`src/rtl/fetch_ctrl.sv`:
```
// fetch_ctrl: PC sequencer with a one-deep in-flight tracker and a 2-entry skid buffer feeding decode.
// Optional macro FETCH_RANGE_CHECK_EN stops fetch and raises fetch_fault once pc >= IMEM_BYTES.
module fetch_ctrl #(
  parameter logic [31:0] RESET_PC   = 32'h0000_0000,
  parameter logic [31:0] IMEM_BYTES = 32'd32
) (
  input  logic        clk,
  input  logic        reset,
  output logic [31:0] imem_pc,
  input  logic [31:0] imem_instr,
  output logic        if_valid,
  output logic [31:0] if_instr,
  output logic [31:0] if_pc,
  output logic [31:0] if_pc_plus4,
  input  logic        id_ready,
  input  logic        redirect,
  input  logic [31:0] redirect_pc,
  output logic        fetch_fault
);

  typedef enum logic {RUN, FAULT} state_e;

  state_e      state_q, state_d;
  logic [31:0] pc_q, pc_d;
  logic        inflight_q, inflight_d;
  logic [31:0] inflight_pc_q, inflight_pc_d;
  logic [1:0]  count_q, count_d;
  logic [31:0] head_instr_q, head_instr_d;
  logic [31:0] head_pc_q, head_pc_d;
  logic [31:0] tail_instr_q, tail_instr_d;
  logic [31:0] tail_pc_q, tail_pc_d;
  logic        fault_q, fault_d;

  logic        pop;
  logic        issue;
  logic        out_of_range;
  logic        range_stop;
  logic [1:0]  count_after_pop;

  assign out_of_range = (pc_q >= IMEM_BYTES);

`ifdef FETCH_RANGE_CHECK_EN
  assign range_stop = out_of_range;
`else
  logic unused_range;
  assign unused_range = out_of_range;
  assign range_stop   = 1'b0;
`endif

  always_comb begin
    pop             = (count_q != 2'd0) & id_ready;
    count_after_pop = count_q - {1'b0, pop};
    issue = !redirect && (state_q == RUN) && !range_stop &&
            (({1'b0, count_after_pop} + {2'b00, inflight_q}) <= 3'd1);

    head_instr_d  = head_instr_q;
    head_pc_d     = head_pc_q;
    tail_instr_d  = tail_instr_q;
    tail_pc_d     = tail_pc_q;
    pc_d          = pc_q;
    inflight_d    = 1'b0;
    inflight_pc_d = inflight_pc_q;
    state_d       = state_q;
    fault_d       = fault_q;

    // Shift on pop first, then the arrival lands at the first free slot after the pop.
    if (pop) begin
      head_instr_d = tail_instr_q;
      head_pc_d    = tail_pc_q;
    end
    if (inflight_q) begin
      if (count_after_pop == 2'd0) begin
        head_instr_d = imem_instr;
        head_pc_d    = inflight_pc_q;
      end else begin
        tail_instr_d = imem_instr;
        tail_pc_d    = inflight_pc_q;
      end
    end
    count_d = count_after_pop + {1'b0, inflight_q};

    if (issue) begin
      pc_d          = pc_q + 32'd4;
      inflight_d    = 1'b1;
      inflight_pc_d = pc_q;
    end

    if ((state_q == RUN) && range_stop && !redirect) begin
      state_d = FAULT;
      fault_d = 1'b1;
    end

    if (redirect) begin
      count_d    = 2'd0;
      inflight_d = 1'b0;
      pc_d       = {redirect_pc[31:2], 2'b00};
      state_d    = RUN;
      fault_d    = 1'b0;
    end
  end

  always_ff @(posedge clk or posedge reset) begin
    if (reset) begin
      state_q       <= RUN;
      pc_q          <= RESET_PC;
      inflight_q    <= 1'b0;
      inflight_pc_q <= '0;
      count_q       <= 2'd0;
      head_instr_q  <= '0;
      head_pc_q     <= '0;
      tail_instr_q  <= '0;
      tail_pc_q     <= '0;
      fault_q       <= 1'b0;
    end else begin
      state_q       <= state_d;
      pc_q          <= pc_d;
      inflight_q    <= inflight_d;
      inflight_pc_q <= inflight_pc_d;
      count_q       <= count_d;
      head_instr_q  <= head_instr_d;
      head_pc_q     <= head_pc_d;
      tail_instr_q  <= tail_instr_d;
      tail_pc_q     <= tail_pc_d;
      fault_q       <= fault_d;
    end
  end

  a_no_overflow: assert property (@(posedge clk) disable iff (reset)
    !(inflight_q && (count_after_pop == 2'd2)));

  assign imem_pc     = pc_q;
  assign if_valid    = (count_q != 2'd0);
  assign if_instr    = head_instr_q;
  assign if_pc       = head_pc_q;
  assign if_pc_plus4 = head_pc_q + 32'd4;
  assign fetch_fault = fault_q;

endmodule

```
`config.mk`:
```
export PLATFORM = asap7
export DESIGN_NAME = fetch_ctrl
export DESIGN_NICKNAME = d
export VERILOG_FILES = /design/src/rtl/fetch_ctrl.sv
export SDC_FILE = /design/constraint.sdc
export NUM_CORES = 1
export LEC_CHECK = 0
export BUFFER_PORTS_ARGS = -buffer_cell BUFx4_ASAP7_75t_R
export CORE_MARGIN = 1
export CORE_UTILIZATION = 40
export CORNER = WC
export DETAILED_ROUTE_END_ITERATION = 8
export PLACE_DENSITY_LB_ADDON = 0.15
export SLEW_MARGIN = 20
export SYNTH_ARGS = -nofsm -noshare
export SYNTH_HDL_FRONTEND = slang
export SYNTH_SLANG_ARGS = --single-unit
export TNS_END_PERCENT = 5
```
`constraint.sdc`:
```
# times in ps, capacitances in fF
create_clock -name clk -period 1530 [get_ports clk]
set_input_delay 153 -clock clk [delete_from_list [all_inputs] [get_ports clk]]
set_output_delay 153 -clock clk [all_outputs]
set_load 1 [all_outputs]
```
Yosys cells after proc, flatten, opt, wreduce, memory -nomap -nowiden --
Cells that the tools add are included.
Cells by class: add/sub/neg operators 5, magnitude comparators 1, multiplexer cells 12, bitwise gates (word level) 3, reductions and logical operators 7
Operator list (count):
- $mux 32 | 8
- $add 32x3->32 const B | 2
- $reduce_bool 2->1 | 2
- $add 2x1->3 | 1
- $le 3x1->1 const B | 1
- $mux 1 | 3
- $add 2x1->2 | 1
- $logic_and 1x1->1 | 2
- $logic_not 2->1 | 1
- $mux 2 | 1
- $not 1->1 | 2
- $reduce_and 2->1 | 1
- $sub 2x1->2 | 1
- $and 1x1->1 | 1
- $logic_not 1->1 | 1
Storage, ports and cells: register bits after elaboration 196, word-level logic and storage cells 37

Longest topological paths before layout --
Gate-level depths: netlist (run 1).
depth after elaboration 8, mapped depth 8, depth with buffers taken out 5

Least setup slack after synthesis (run 1) --
Ideal clock, no wire load.
path kind flip-flop to output port, start reg head_pc_q[2] (netlist: if_pc[2]), end out if_pc_plus4[26], arrival 482.3 ps, data required time 1377.0 ps, setup slack 894.7 ps, stages on the path, launching flop included 7, cells stage by stage DFFASRHQNx1 OR5x1 OR4x1 OR4x1 BUFx3 OR4x1 XNOR2x1
Between the ends: word-level cells in the longest chain between the ends 1
RTL lines:
- from (decl) | RTL line 29 | logic [31:0] head_pc_q, head_pc_d;
- from (signal assigned) | RTL line 121 | head_pc_q <= head_pc_d;
- $add 32x3->32 | RTL line 135 | assign if_pc_plus4 = head_pc_q + 32'd4;
- to (decl) | RTL line 14 | output logic [31:0] if_pc_plus4,
No other way between the ends.

Worst setup path after layout (run 1) --
start reg head_pc_q[2] (netlist: if_pc[2]), end out if_pc_plus4[31]
Same word-level chain as after synthesis.

==> impl_metrics.env, run 1 <==
export IMPL_seq_area_sq_um=71.3
export IMPL_crit_fanout=9
export IMPL_worst_r2r_endpoint="imem_pc[19]$_DFFE_PP0P_"
export IMPL_netlist_area_sq_um=145
export IMPL_grt_pass1_wl_um=5240
export IMPL_peakVddDrop_v=0.000809
export IMPL_max_cap_violations=0
export IMPL_crit_top_cell="OR4x1"
export IMPL_worstPathArrival_ps=716
export IMPL_drv_slew=0
export IMPL_grt_max_degree=71
export IMPL_synth_warnings=1
export IMPL_grt_pass1_vias=9902
export IMPL_port_buffers=192
export IMPL_avgViaCountPerCell=6.97
export IMPL_slew_headroom_pct=25.4
export IMPL_critPathMaxStageDelay_ps=118
export IMPL_cts_resized=0
export IMPL_post_route_drc_count=0
export IMPL_crit_buf_inv=1
export IMPL_synthArstFlopShare_pct=100
export IMPL_ys_flop_type="DFFASRHQNx1"
export IMPL_timing_setup_tns_ps=0
export IMPL_wirelength_um=3390
export IMPL_ios=198
export IMPL_crit_slowest_cell="DFFASRHQNx1"
export IMPL_dieArea_sq_um=443
export IMPL_outcome="complete, no violations"
export IMPL_clock_tree_root_cell="BUFx4"
export IMPL_insertion_delay_ps=129
export IMPL_syn2layout_area_growth_pct=23.5
export IMPL_fp_row_count=70
export IMPL_yosysSeqAreaShare_pct=49.2
export IMPL_syn_inst=1049
export IMPL_fin_crit_sh_pct=56.8
export IMPL_routedWlPerCell_um=2.19
export IMPL_rsz0062_at_grt="false"
export IMPL_synth_area_per_cell_sq_um=0.138
export IMPL_holdPathEnd="imem_pc[9]$_DFFE_PP0P_"
export IMPL_hp_class="input pin to flip-flop"
export IMPL_cts_buffer_depth=2
export IMPL_pwr_density_cell_nw_per_um2=2380
export IMPL_r2r_slack_ps=906
export IMPL_finalSetupViolCount=0
export IMPL_start_util_pct=40.3
export IMPL_cp_top_family="simple AND/OR/NAND/NOR gates"
export IMPL_hold_slack_ps=63.9
export IMPL_coreArea_sq_um=359
export IMPL_first_pass_iters=4
export IMPL_die_height_um=21.0
export IMPL_postCtsSetupBuffers=0
export IMPL_fin_skew_ps=7.89
export IMPL_cp_cell_sequence="OR5x1 > OR4x1 > OR4x1 > OR4x1 > XNOR2x1 > BUFx4"
export IMPL_cts_buffers=17
export IMPL_max_freq_ghz=1.15
export IMPL_end_kind="output port"
export IMPL_synth_top_cell_area_share_pct=49.2
export IMPL_period_minus_slack_ps=869
export IMPL_r2r_cells=7
export IMPL_cts_htree_levels=4
export IMPL_cp_start_kind="flip-flop"
export IMPL_num_vias=10800
export IMPL_multiInputGateArea_sq_um=59.1
export IMPL_grt_use_total_pct=9.37
export IMPL_ys_types=33
export IMPL_antenna_cells=0
export IMPL_holdCritStartpoint="redirect_pc[9]"
export IMPL_drt_iter0_drc=298
export IMPL_gr_total_overflow=0
export IMPL_dp_hpwl_um=2270
export IMPL_die_x_um=21.0
export IMPL_drive_above_1_share_pct=35.5
export IMPL_cts_hold_buf=0
export IMPL_r2r_start="count_q[1]$_DFF_PP0_"
export IMPL_ant_nets=0
export IMPL_ys_seq_elements=188
export IMPL_fin_nets=1459
export IMPL_place_ws_ps=787
export IMPL_synth_largest_area_cell="DFFASRHQNx1"
export IMPL_whs_path_depth=2
export IMPL_crit_required_ps=1377
export IMPL_leakage_nw=1710
export IMPL_tightest_slew_ps=239
export IMPL_gp_congestion=0.551
export IMPL_ys_top_cells_by_area="DFFASRHQNx1 49%, AO21x1 13%, OA21x2 6.5%"
export IMPL_path_class="flip-flop to output port"
export IMPL_nFillCells=1935
export IMPL_finalHoldViolCount=0
export IMPL_timing_final_ws_setup_ps=661
export IMPL_tritoncts="done"
export IMPL_clk_pin_slew_ps=26
export IMPL_synth_common_cells="214 x AO21x1, 190 x INVx1, 188 x DFFASRHQNx1"
export IMPL_cts_sinks=188
export IMPL_yosysMostFrequentCell="AO21x1"
-- worst max path at each step --
stage	start	end	cells after the start
6_report	if_pc[2]$_DFFE_PP0P_	if_pc_plus4[31]	6
5_1_grt	if_pc[2]$_DFFE_PP0P_	if_pc_plus4[31]	6
4_1_cts	if_pc[2]$_DFFE_PP0P_	if_pc_plus4[31]	6
3_5_place_dp	id_ready	imem_pc[19]$_DFFE_PP0P_	8
3_3_place_gp	id_ready	imem_pc[19]$_DFFE_PP0P_	8
2_1_floorplan	reset	count_q[0]$_DFF_PP0_	1
-- cells in the final DEF, fill, tap and decap left out, types with 3 or more instances in the layout --
cell type / instances
AO21x1: 213
BUFx4: 193
INVx1: 188
DFFASRHQNx1: 188
TIEHIx1: 188
OA21x2: 93
OA211x2: 63
OR3x1: 62
AND2x2: 34
XNOR2x2: 34
BUFx10: 20
OR4x1: 17
OAI21x1: 15
OR2x2: 11
AND3x1: 8
BUFx2: 8
NOR2x1: 6
INVx3: 5
NAND2x1: 5
OR4x2: 5
XNOR2x1: 5
BUFx6f: 5
OR5x1: 4
INVx4: 4
BUFx5: 4
OR5x2: 3
TIELOx1: 3
BUFx12f: 3
-- area by class of cell --
cell class / count / share of cell area, %
Sequential cell: 188 / 39.8
Clock inverter: 11 / 0.676
Clock buffer: 21 / 2.25
Tie cell: 191 / 4.67
Inverter: 190 / 4.68
Timing Repair Buffer: 215 / 12.7
Tap cell: 140 / 2.28
Multi-Input combinational cell: 588 / 33.0
-- flip-flops by register name (all words and copies together) (netlist names) --
signal,flops
tail_instr_q,32
inflight_q,1
if_pc,31
inflight_pc_q,30
tail_pc_q,30
imem_pc,30
if_instr,32
count_q,2
-- cell families (layout without fill, tap and decap cells) --
kind of cell	count (synthesis)	count (layout)	share of synthesized area [%]
and+or+nand+nor	157	157	9.96
buffers and inverters	271	437	10.0
AOI/OAI and AO/OA	391	391	26.3
other	2	191	0.0604
DFF	188	188	49.2
xor gates and xnor gates	40	40	4.48
-- power by group --
part / leakage (nW) / internal, mW / switching (mW)
logic: 1140 / 0.102 / 0.0705
clock network: 98.7 / 0.0456 / 0.0432
registers: 470 / 0.150 / 0.0140
total: 1710 / 0.297 / 0.128
-- per-stage QoR --
step	power (mW)	std cells	utilization (%)	area, sq um
2_1_floorplan	0.291	1238	-	153
3_3_place_gp	0.337	1502	47.9	172
3_5_place_dp	0.340	1508	48.2	173
4_1_cts	0.429	1540	49.7	178
5_1_grt	0.443	1544	49.8	179
6_report	0.427	1544	49.8	179
-- layer usage --
layer	global-route usage, %	share of wire, %	wire, um	vias to the layer above
M1	-	-	-	3966
M2	22.0	39	1320	6038
M3	18.6	48	1630	646
M4	3.16	10	346	107
M5	2.25	2.7	93	0
M6	0	0	0	0
M7	0	0	0	-
-- worst reg2reg max path, delay by kind of cell, from the launching register on --
family                 cells  stage delay, ps
buffers and inverters      2             184
and+or+nand+nor            2             169
AOI/OAI and AO/OA          3             129
DFF                        1             130
No activity file was read; power rests on OpenSTA's default activity.
==> inputs of run 2 (changes only) <==
==> constraint.sdc (replaced) <==
# times in ps, capacitances in fF
create_clock -name clk -period 725 [get_ports clk]
set_input_delay 72.5 -clock clk [delete_from_list [all_inputs] [get_ports clk]]
set_output_delay 72.5 -clock clk [all_outputs]
set_load 1 [all_outputs]
==> run 2 against run 1 <==
Flip-flop and latch count did not move; sequential share of layout area shrank 1.0 points; utilization rose by 1.3 points; critical endpoint unchanged; clock power grew 120%; cell area is 2.6% higher; worst setup slack lost 640 ps; worst hold slack worse by 53 ps; global-route usage up 0.073 points; largest cell class unchanged; largest power group unchanged; first-iteration DRC count decreased by 13%; highest routed layer unchanged.
==> impl_metrics.env, run 2 (synthesis results as in run 1) <==
export IMPL_outcome="complete, no violations"
export IMPL_grt_pass1_vias=10200
export IMPL_final_common_cell="AO21x1"
export IMPL_fp_row_count=70
export IMPL_dpl_instance_area_sq_um=172
export IMPL_routedWlPerCell_um=2.14
export IMPL_finalHoldViolCount=0
export IMPL_cts_buffer_depth=2
export IMPL_syn2layout_area_growth_pct=26.8
export IMPL_drt_iter0_drc=260
export IMPL_fin_util_pct=51.2
export IMPL_dp_cells=1502
export IMPL_avgViaCountPerCell=6.84
export IMPL_port_buffers=192
export IMPL_tritoncts="done"
export IMPL_cp_cell_sequence="OR5x1 > OR4x2 > OR4x2 > OR4x1 > XNOR2x1 > BUFx4"
export IMPL_max_cap_violations=0
export IMPL_fin_skew_ps=8.82
export IMPL_drv_slew=0
export IMPL_cp_start_kind="flip-flop"
export IMPL_ios=198
export IMPL_ant_nets=0
export IMPL_design_area_sq_um=184
export IMPL_pwr_density_cell_nw_per_um2=4950
export IMPL_period_minus_slack_ps=703
export IMPL_grt_pass1_wl_um=5310
export IMPL_gp_congestion=0.546
export IMPL_cts_buffers=17
export IMPL_coreArea_sq_um=359
export IMPL_cts_htree_levels=4
export IMPL_fin_crit_sh_pct=96.9
export IMPL_die_height_um=21.0
export IMPL_antenna_cells=0
export IMPL_timing_setup_tns_ps=0
export IMPL_slew_headroom_pct=26.1
export IMPL_dp_hpwl_um=2180
export IMPL_crit_required_ps=653
export IMPL_clk_pin_slew_ps=25
export IMPL_rsz0062_at_grt="false"
export IMPL_start_util_pct=40.3
export IMPL_path_class="flip-flop to output port"
export IMPL_num_vias=11000
export IMPL_peakVddDrop_v=0.00157
export IMPL_grt_max_degree=77
export IMPL_crit_slowest_cell="DFFASRHQNx1"
export IMPL_die_x_um=21.0
export IMPL_wirelength_um=3450
export IMPL_crit_fanout=5
export IMPL_insertion_delay_ps=128
export IMPL_fin_nets=1531
export IMPL_critPathMaxStageDelay_ps=98
export IMPL_leakage_nw=1770
export IMPL_worstPathArrival_ps=630
export IMPL_post_route_drc_count=0
export IMPL_grt_use_total_pct=9.45
export IMPL_cts_sinks=188
export IMPL_drive_above_1_share_pct=38.6
export IMPL_finalSetupViolCount=0
export IMPL_final_cell_mix="213 x AO21x1, 194 x BUFx4, 188 x INVx1, 188 x DFFASRHQNx1, 188 x TIEHIx1"
export IMPL_first_pass_iters=4
export IMPL_dieArea_sq_um=443
export IMPL_gr_total_overflow=0
export IMPL_tightest_slew_ps=237
export IMPL_end_kind="output port"
export IMPL_stdcell_count=1614
export IMPL_crit_top_cell="OR4x2"
export IMPL_max_freq_ghz=1.42
export IMPL_hp_class="input pin to flip-flop"
export IMPL_clock_tree_root_cell="BUFx4"
-- run 2: stage by stage --
step	hold slack [ps]	setup WS (ps)	power (mW)
after floorplan	82.4	170	0.611
after global placement	103	83.5	0.711
after detailed placement	108	80.6	0.713
after CTS	2.15	0.629	0.911
after global routing	0.0419	0.411	0.944
final	10.4	22.2	0.910
-- run 2: metal layers --
metal / wire length (um) / track usage (%) / up-vias
M1: - / - / 4114
M5: 91 / 2.30 / 0
M4: 310 / 2.73 / 112
M2: 1350 / 22.1 / 6221
M3: 1700 / 19.2 / 595
M6: 0 / 0 / 0
M7: 0 / 0 / -
-- run 2: repair_timing --
action | in CTS | in global routing
gates resized for setup | 2 | 0
setup buffers | 9 | 4
hold buffers | 43 | 23
pin swaps | 4 | 5
cloned | 1 | 0
hold endpoints to repair | 128 | 23
endpoints found under the setup margin | 9 | 5
-- run 2: critical path, delay by kind of cell, from the launching register on --
family / cells / cell delay, ps
XOR/XNOR: 1 / 36
buffers and inverters: 1 / 43
flip-flops: 1 / 98
AND/OR/NAND/NOR: 4 / 323
-- run 2: path summary, 6_finish.rpt --
kind                                               start                        to  slack, ps  cells after the start
setup / recovery                    if_pc[2]$_DFFE_PP0P_           if_pc_plus4[31]         22                      6
hold / removal                           redirect_pc[30]   imem_pc[30]$_DFFE_PP0P_         10                      3
setup reg to reg                  imem_pc[4]$_DFFE_PP0P_   imem_pc[29]$_DFFE_PP0P_        156                      5
hold reg to reg            inflight_pc_q[22]$_DFFE_PP0P_     if_pc[22]$_DFFE_PP0P_         99                      2
max in group asynchronous                          reset    imem_pc[5]$_DFFE_PP0P_        523                      4
min in group asynchronous                          reset  if_instr[20]$_DFFE_PP0P_         12                      3
-- run 2: area by class of cell --
class / instances / area (sq um)
clock buffer: 23 / 4.53
clock inverter: 7 / 0.627
fill: 1933 / 175
inverter: 190 / 8.41
multi-input combinational: 589 / 59.2
sequential: 188 / 71.3
tap: 140 / 4.08
tie: 191 / 8.35
timing repair buffer: 286 / 27.3
-- run 2: report_power, final --
group / leakage (nW) / total (mW) / internal [mW] / switching, mW
sequential: 470 / 0.345 / 0.316 / 0.0284
combinational: 1190 / 0.371 / 0.219 / 0.152
clock: 103 / 0.193 / 0.105 / 0.0878
==> inputs of run 3 (changes only) <==
--- a/config.mk
+++ b/config.mk
@@ -7,10 +7,11 @@
 export LEC_CHECK = 0
 export BUFFER_PORTS_ARGS = -buffer_cell BUFx4_ASAP7_75t_R
 export CORE_MARGIN = 1
-export CORE_UTILIZATION = 40
+export CORE_UTILIZATION = 52
 export CORNER = WC
 export DETAILED_ROUTE_END_ITERATION = 8
 export PLACE_DENSITY_LB_ADDON = 0.15
+export SETUP_SLACK_MARGIN = 15.0
 export SLEW_MARGIN = 20
 export SYNTH_ARGS = -nofsm -noshare
 export SYNTH_HDL_FRONTEND = slang
==> run 3 against run 2 <==
Clock skew rose by 1.5 ps; via count fell by 0.46%; maximum frequency rose by 0.18%; sequential power barely moved; cell count fell by 0.62%; first-iteration DRC count fell by 7.3%; routed wire length fell by 7.9%; register-to-register slack improved by 3 ps; cell area rose by 0.81%; critical path depth rose by 2; critical endpoint is now if_pc_plus4[24].
==> impl_metrics.env, run 3 (synthesis results as in run 1) <==
export IMPL_nFillCells=1471
export IMPL_m2_usage_pct=25.9
export IMPL_hp_class="input pin to flip-flop"
export IMPL_leakage_nw=1800
export IMPL_fin_total_pwr_mw=0.912
export IMPL_stdcell_count=1604
export IMPL_r2r_cells=5
export IMPL_grt_pass1_vias=9805
export IMPL_tightest_slew_ps=234
export IMPL_dp_cells=1485
export IMPL_peakVddDrop_v=0.00319
export IMPL_syn2layout_area_growth_pct=27.8
export IMPL_switching_share_pct=31.0
export IMPL_die_height_um=18.7
export IMPL_slew_headroom_pct=27.0
export IMPL_grt_max_degree=77
export IMPL_dp_hpwl_um=2040
export IMPL_tritoncts="done"
export IMPL_first_pass_iters=4
export IMPL_cts_buffer_depth=2
export IMPL_gr_total_overflow=0
export IMPL_fp_row_count=61
export IMPL_num_vias=11000
export IMPL_period_minus_slack_ps=702
export IMPL_crit_slowest_cell="DFFASRHQNx1"
export IMPL_critPathMaxStageDelay_ps=96
export IMPL_grt_use_total_pct=11.0
export IMPL_design_area_sq_um=185
export IMPL_fin_crit_sh_pct=96.8
export IMPL_outcome="complete, no violations"
export IMPL_grtUsagem4_pct=3.14
export IMPL_power_frac_clock_pct=21.0
export IMPL_ant_nets=0
export IMPL_gp_congestion=0.531
export IMPL_worstPathArrival_ps=629
export IMPL_max_cap_violations=0
export IMPL_cp_start_kind="flip-flop"
export IMPL_cp_cell_sequence="OR5x1 > OR4x2 > BUFx6f > OR4x1 > BUFx3 > OAI21x1 > AND2x2 > BUFx4"
export IMPL_fin_util_pct=67.6
export IMPL_grt_pass1_wl_um=4990
export IMPL_post_route_drc_count=0
export IMPL_grt_use_m3_pct=22.4
export IMPL_pwr_share_seq_pct=37.8
export IMPL_final_common_cell="AO21x1"
export IMPL_whs_path_depth=3
export IMPL_cts_sinks=188
export IMPL_intPower_mw=0.627
export IMPL_cts_buffers=17
export IMPL_finalSetupViolCount=0
export IMPL_final_cell_mix="213 x AO21x1, 191 x BUFx4, 188 x INVx1, 188 x DFFASRHQNx1, 188 x TIEHIx1"
export IMPL_avgViaCountPerCell=6.85
export IMPL_crit_required_ps=653
export IMPL_cts_htree_levels=4
export IMPL_wirelength_um=3180
export IMPL_path_class="flip-flop to output port"
export IMPL_insertion_delay_ps=129
export IMPL_coreArea_sq_um=274
export IMPL_drive_above_1_share_pct=38.9
export IMPL_clock_tree_root_cell="BUFx4"
export IMPL_p_switching_mw=0.283
export IMPL_dpl_instance_area_sq_um=172
export IMPL_finalHoldViolCount=0
export IMPL_crit_fanout=4
export IMPL_dieArea_sq_um=350
export IMPL_clk_pin_slew_ps=29
export IMPL_die_x_um=18.7
export IMPL_drv_slew=0
export IMPL_antenna_cells=0
export IMPL_port_buffers=192
export IMPL_fin_skew_ps=10.4
export IMPL_p_comb_share_pct=41.2
export IMPL_routedWlPerCell_um=1.98
export IMPL_end_kind="output port"
export IMPL_top_usage_layer="M2"
export IMPL_rsz0062_at_grt="true"
export IMPL_fin_nets=1537
export IMPL_timing_setup_tns_ps=0
export IMPL_pwr_density_cell_nw_per_um2=4920
export IMPL_start_util_pct=52.9
export IMPL_drt_iter0_drc=241
export IMPL_ios=198
export IMPL_max_freq_ghz=1.43
==> run 3: stage by stage <==
step | hold slack (ps) | worst slack (ps)
finish | 5.94 | 23.4
global route | 0.358 | 7.42
CTS | 1.05 | 15.5
detailed placement | 105 | 82.4
global placement | 104 | 84.8
floorplan | 82.4 | 170
==> run 3: final timing paths <==
path	start	to	slack, ps
setup reg to reg	imem_pc[4]$_DFFE_PP0P_	imem_pc[21]$_DFFE_PP0P_	159
max in group asynchronous	reset	imem_pc[4]$_DFFE_PP0P_	488
hold / removal	redirect_pc[7]	imem_pc[7]$_DFFE_PP0P_	6
setup / recovery	if_pc[3]$_DFFE_PP0P_	if_pc_plus4[24]	23
min in group asynchronous	reset	tail_instr_q[22]$_DFFE_PP0P_	12
hold reg to reg	inflight_pc_q[20]$_DFFE_PP0P_	if_pc[20]$_DFFE_PP0P_	101
==> run 3: final cells by class <==
cell class	count	area [sq um]	share of cell area, %
sequential	188	71.3	38.5
tap	122	3.56	1.92
timing repair buffer	292	28.7	15.5
inverter	190	8.40	4.53
clock inverter	15	2.39	1.29
clock buffer	17	3.37	1.82
multi-input combinational	589	59.2	32.0
tie	191	8.35	4.51
==> run 3: timing repair <==
item	4_1_cts	5_1_grt
hold buffers	43	20
resized for setup	3	4
gates cloned	1	0
pin swaps	5	8
setup buffers	13	2
endpoints found under the hold margin	98	20
setup endpoints to repair	10	7
==> run 3: routing by layer <==
layer,vias up,routed length [um]
M7,-,0
M6,0,0
M5,0,84
M4,109,364
M3,732,1570
M2,6022,1150
M1,4128,-
==> run 3: critical path: cells and delay by family, from the launching register on <==
family                 cells  cell delay (ps)
AO/OA/AOI/OAI              1               16
buffers and inverters      3              108
flip-flops                 1               96
AND/OR/NAND/NOR            4              278
==> run 3: power groups by stage <==
stage	Combinational, mW	Sequential (mW)	Clock (mW)
global route	0.394	0.348	0.201
detailed placement	0.359	0.351	0
CTS	0.368	0.345	0.193
global placement	0.357	0.350	0
floorplan	0.262	0.349	0
finish	0.375	0.345	0.192
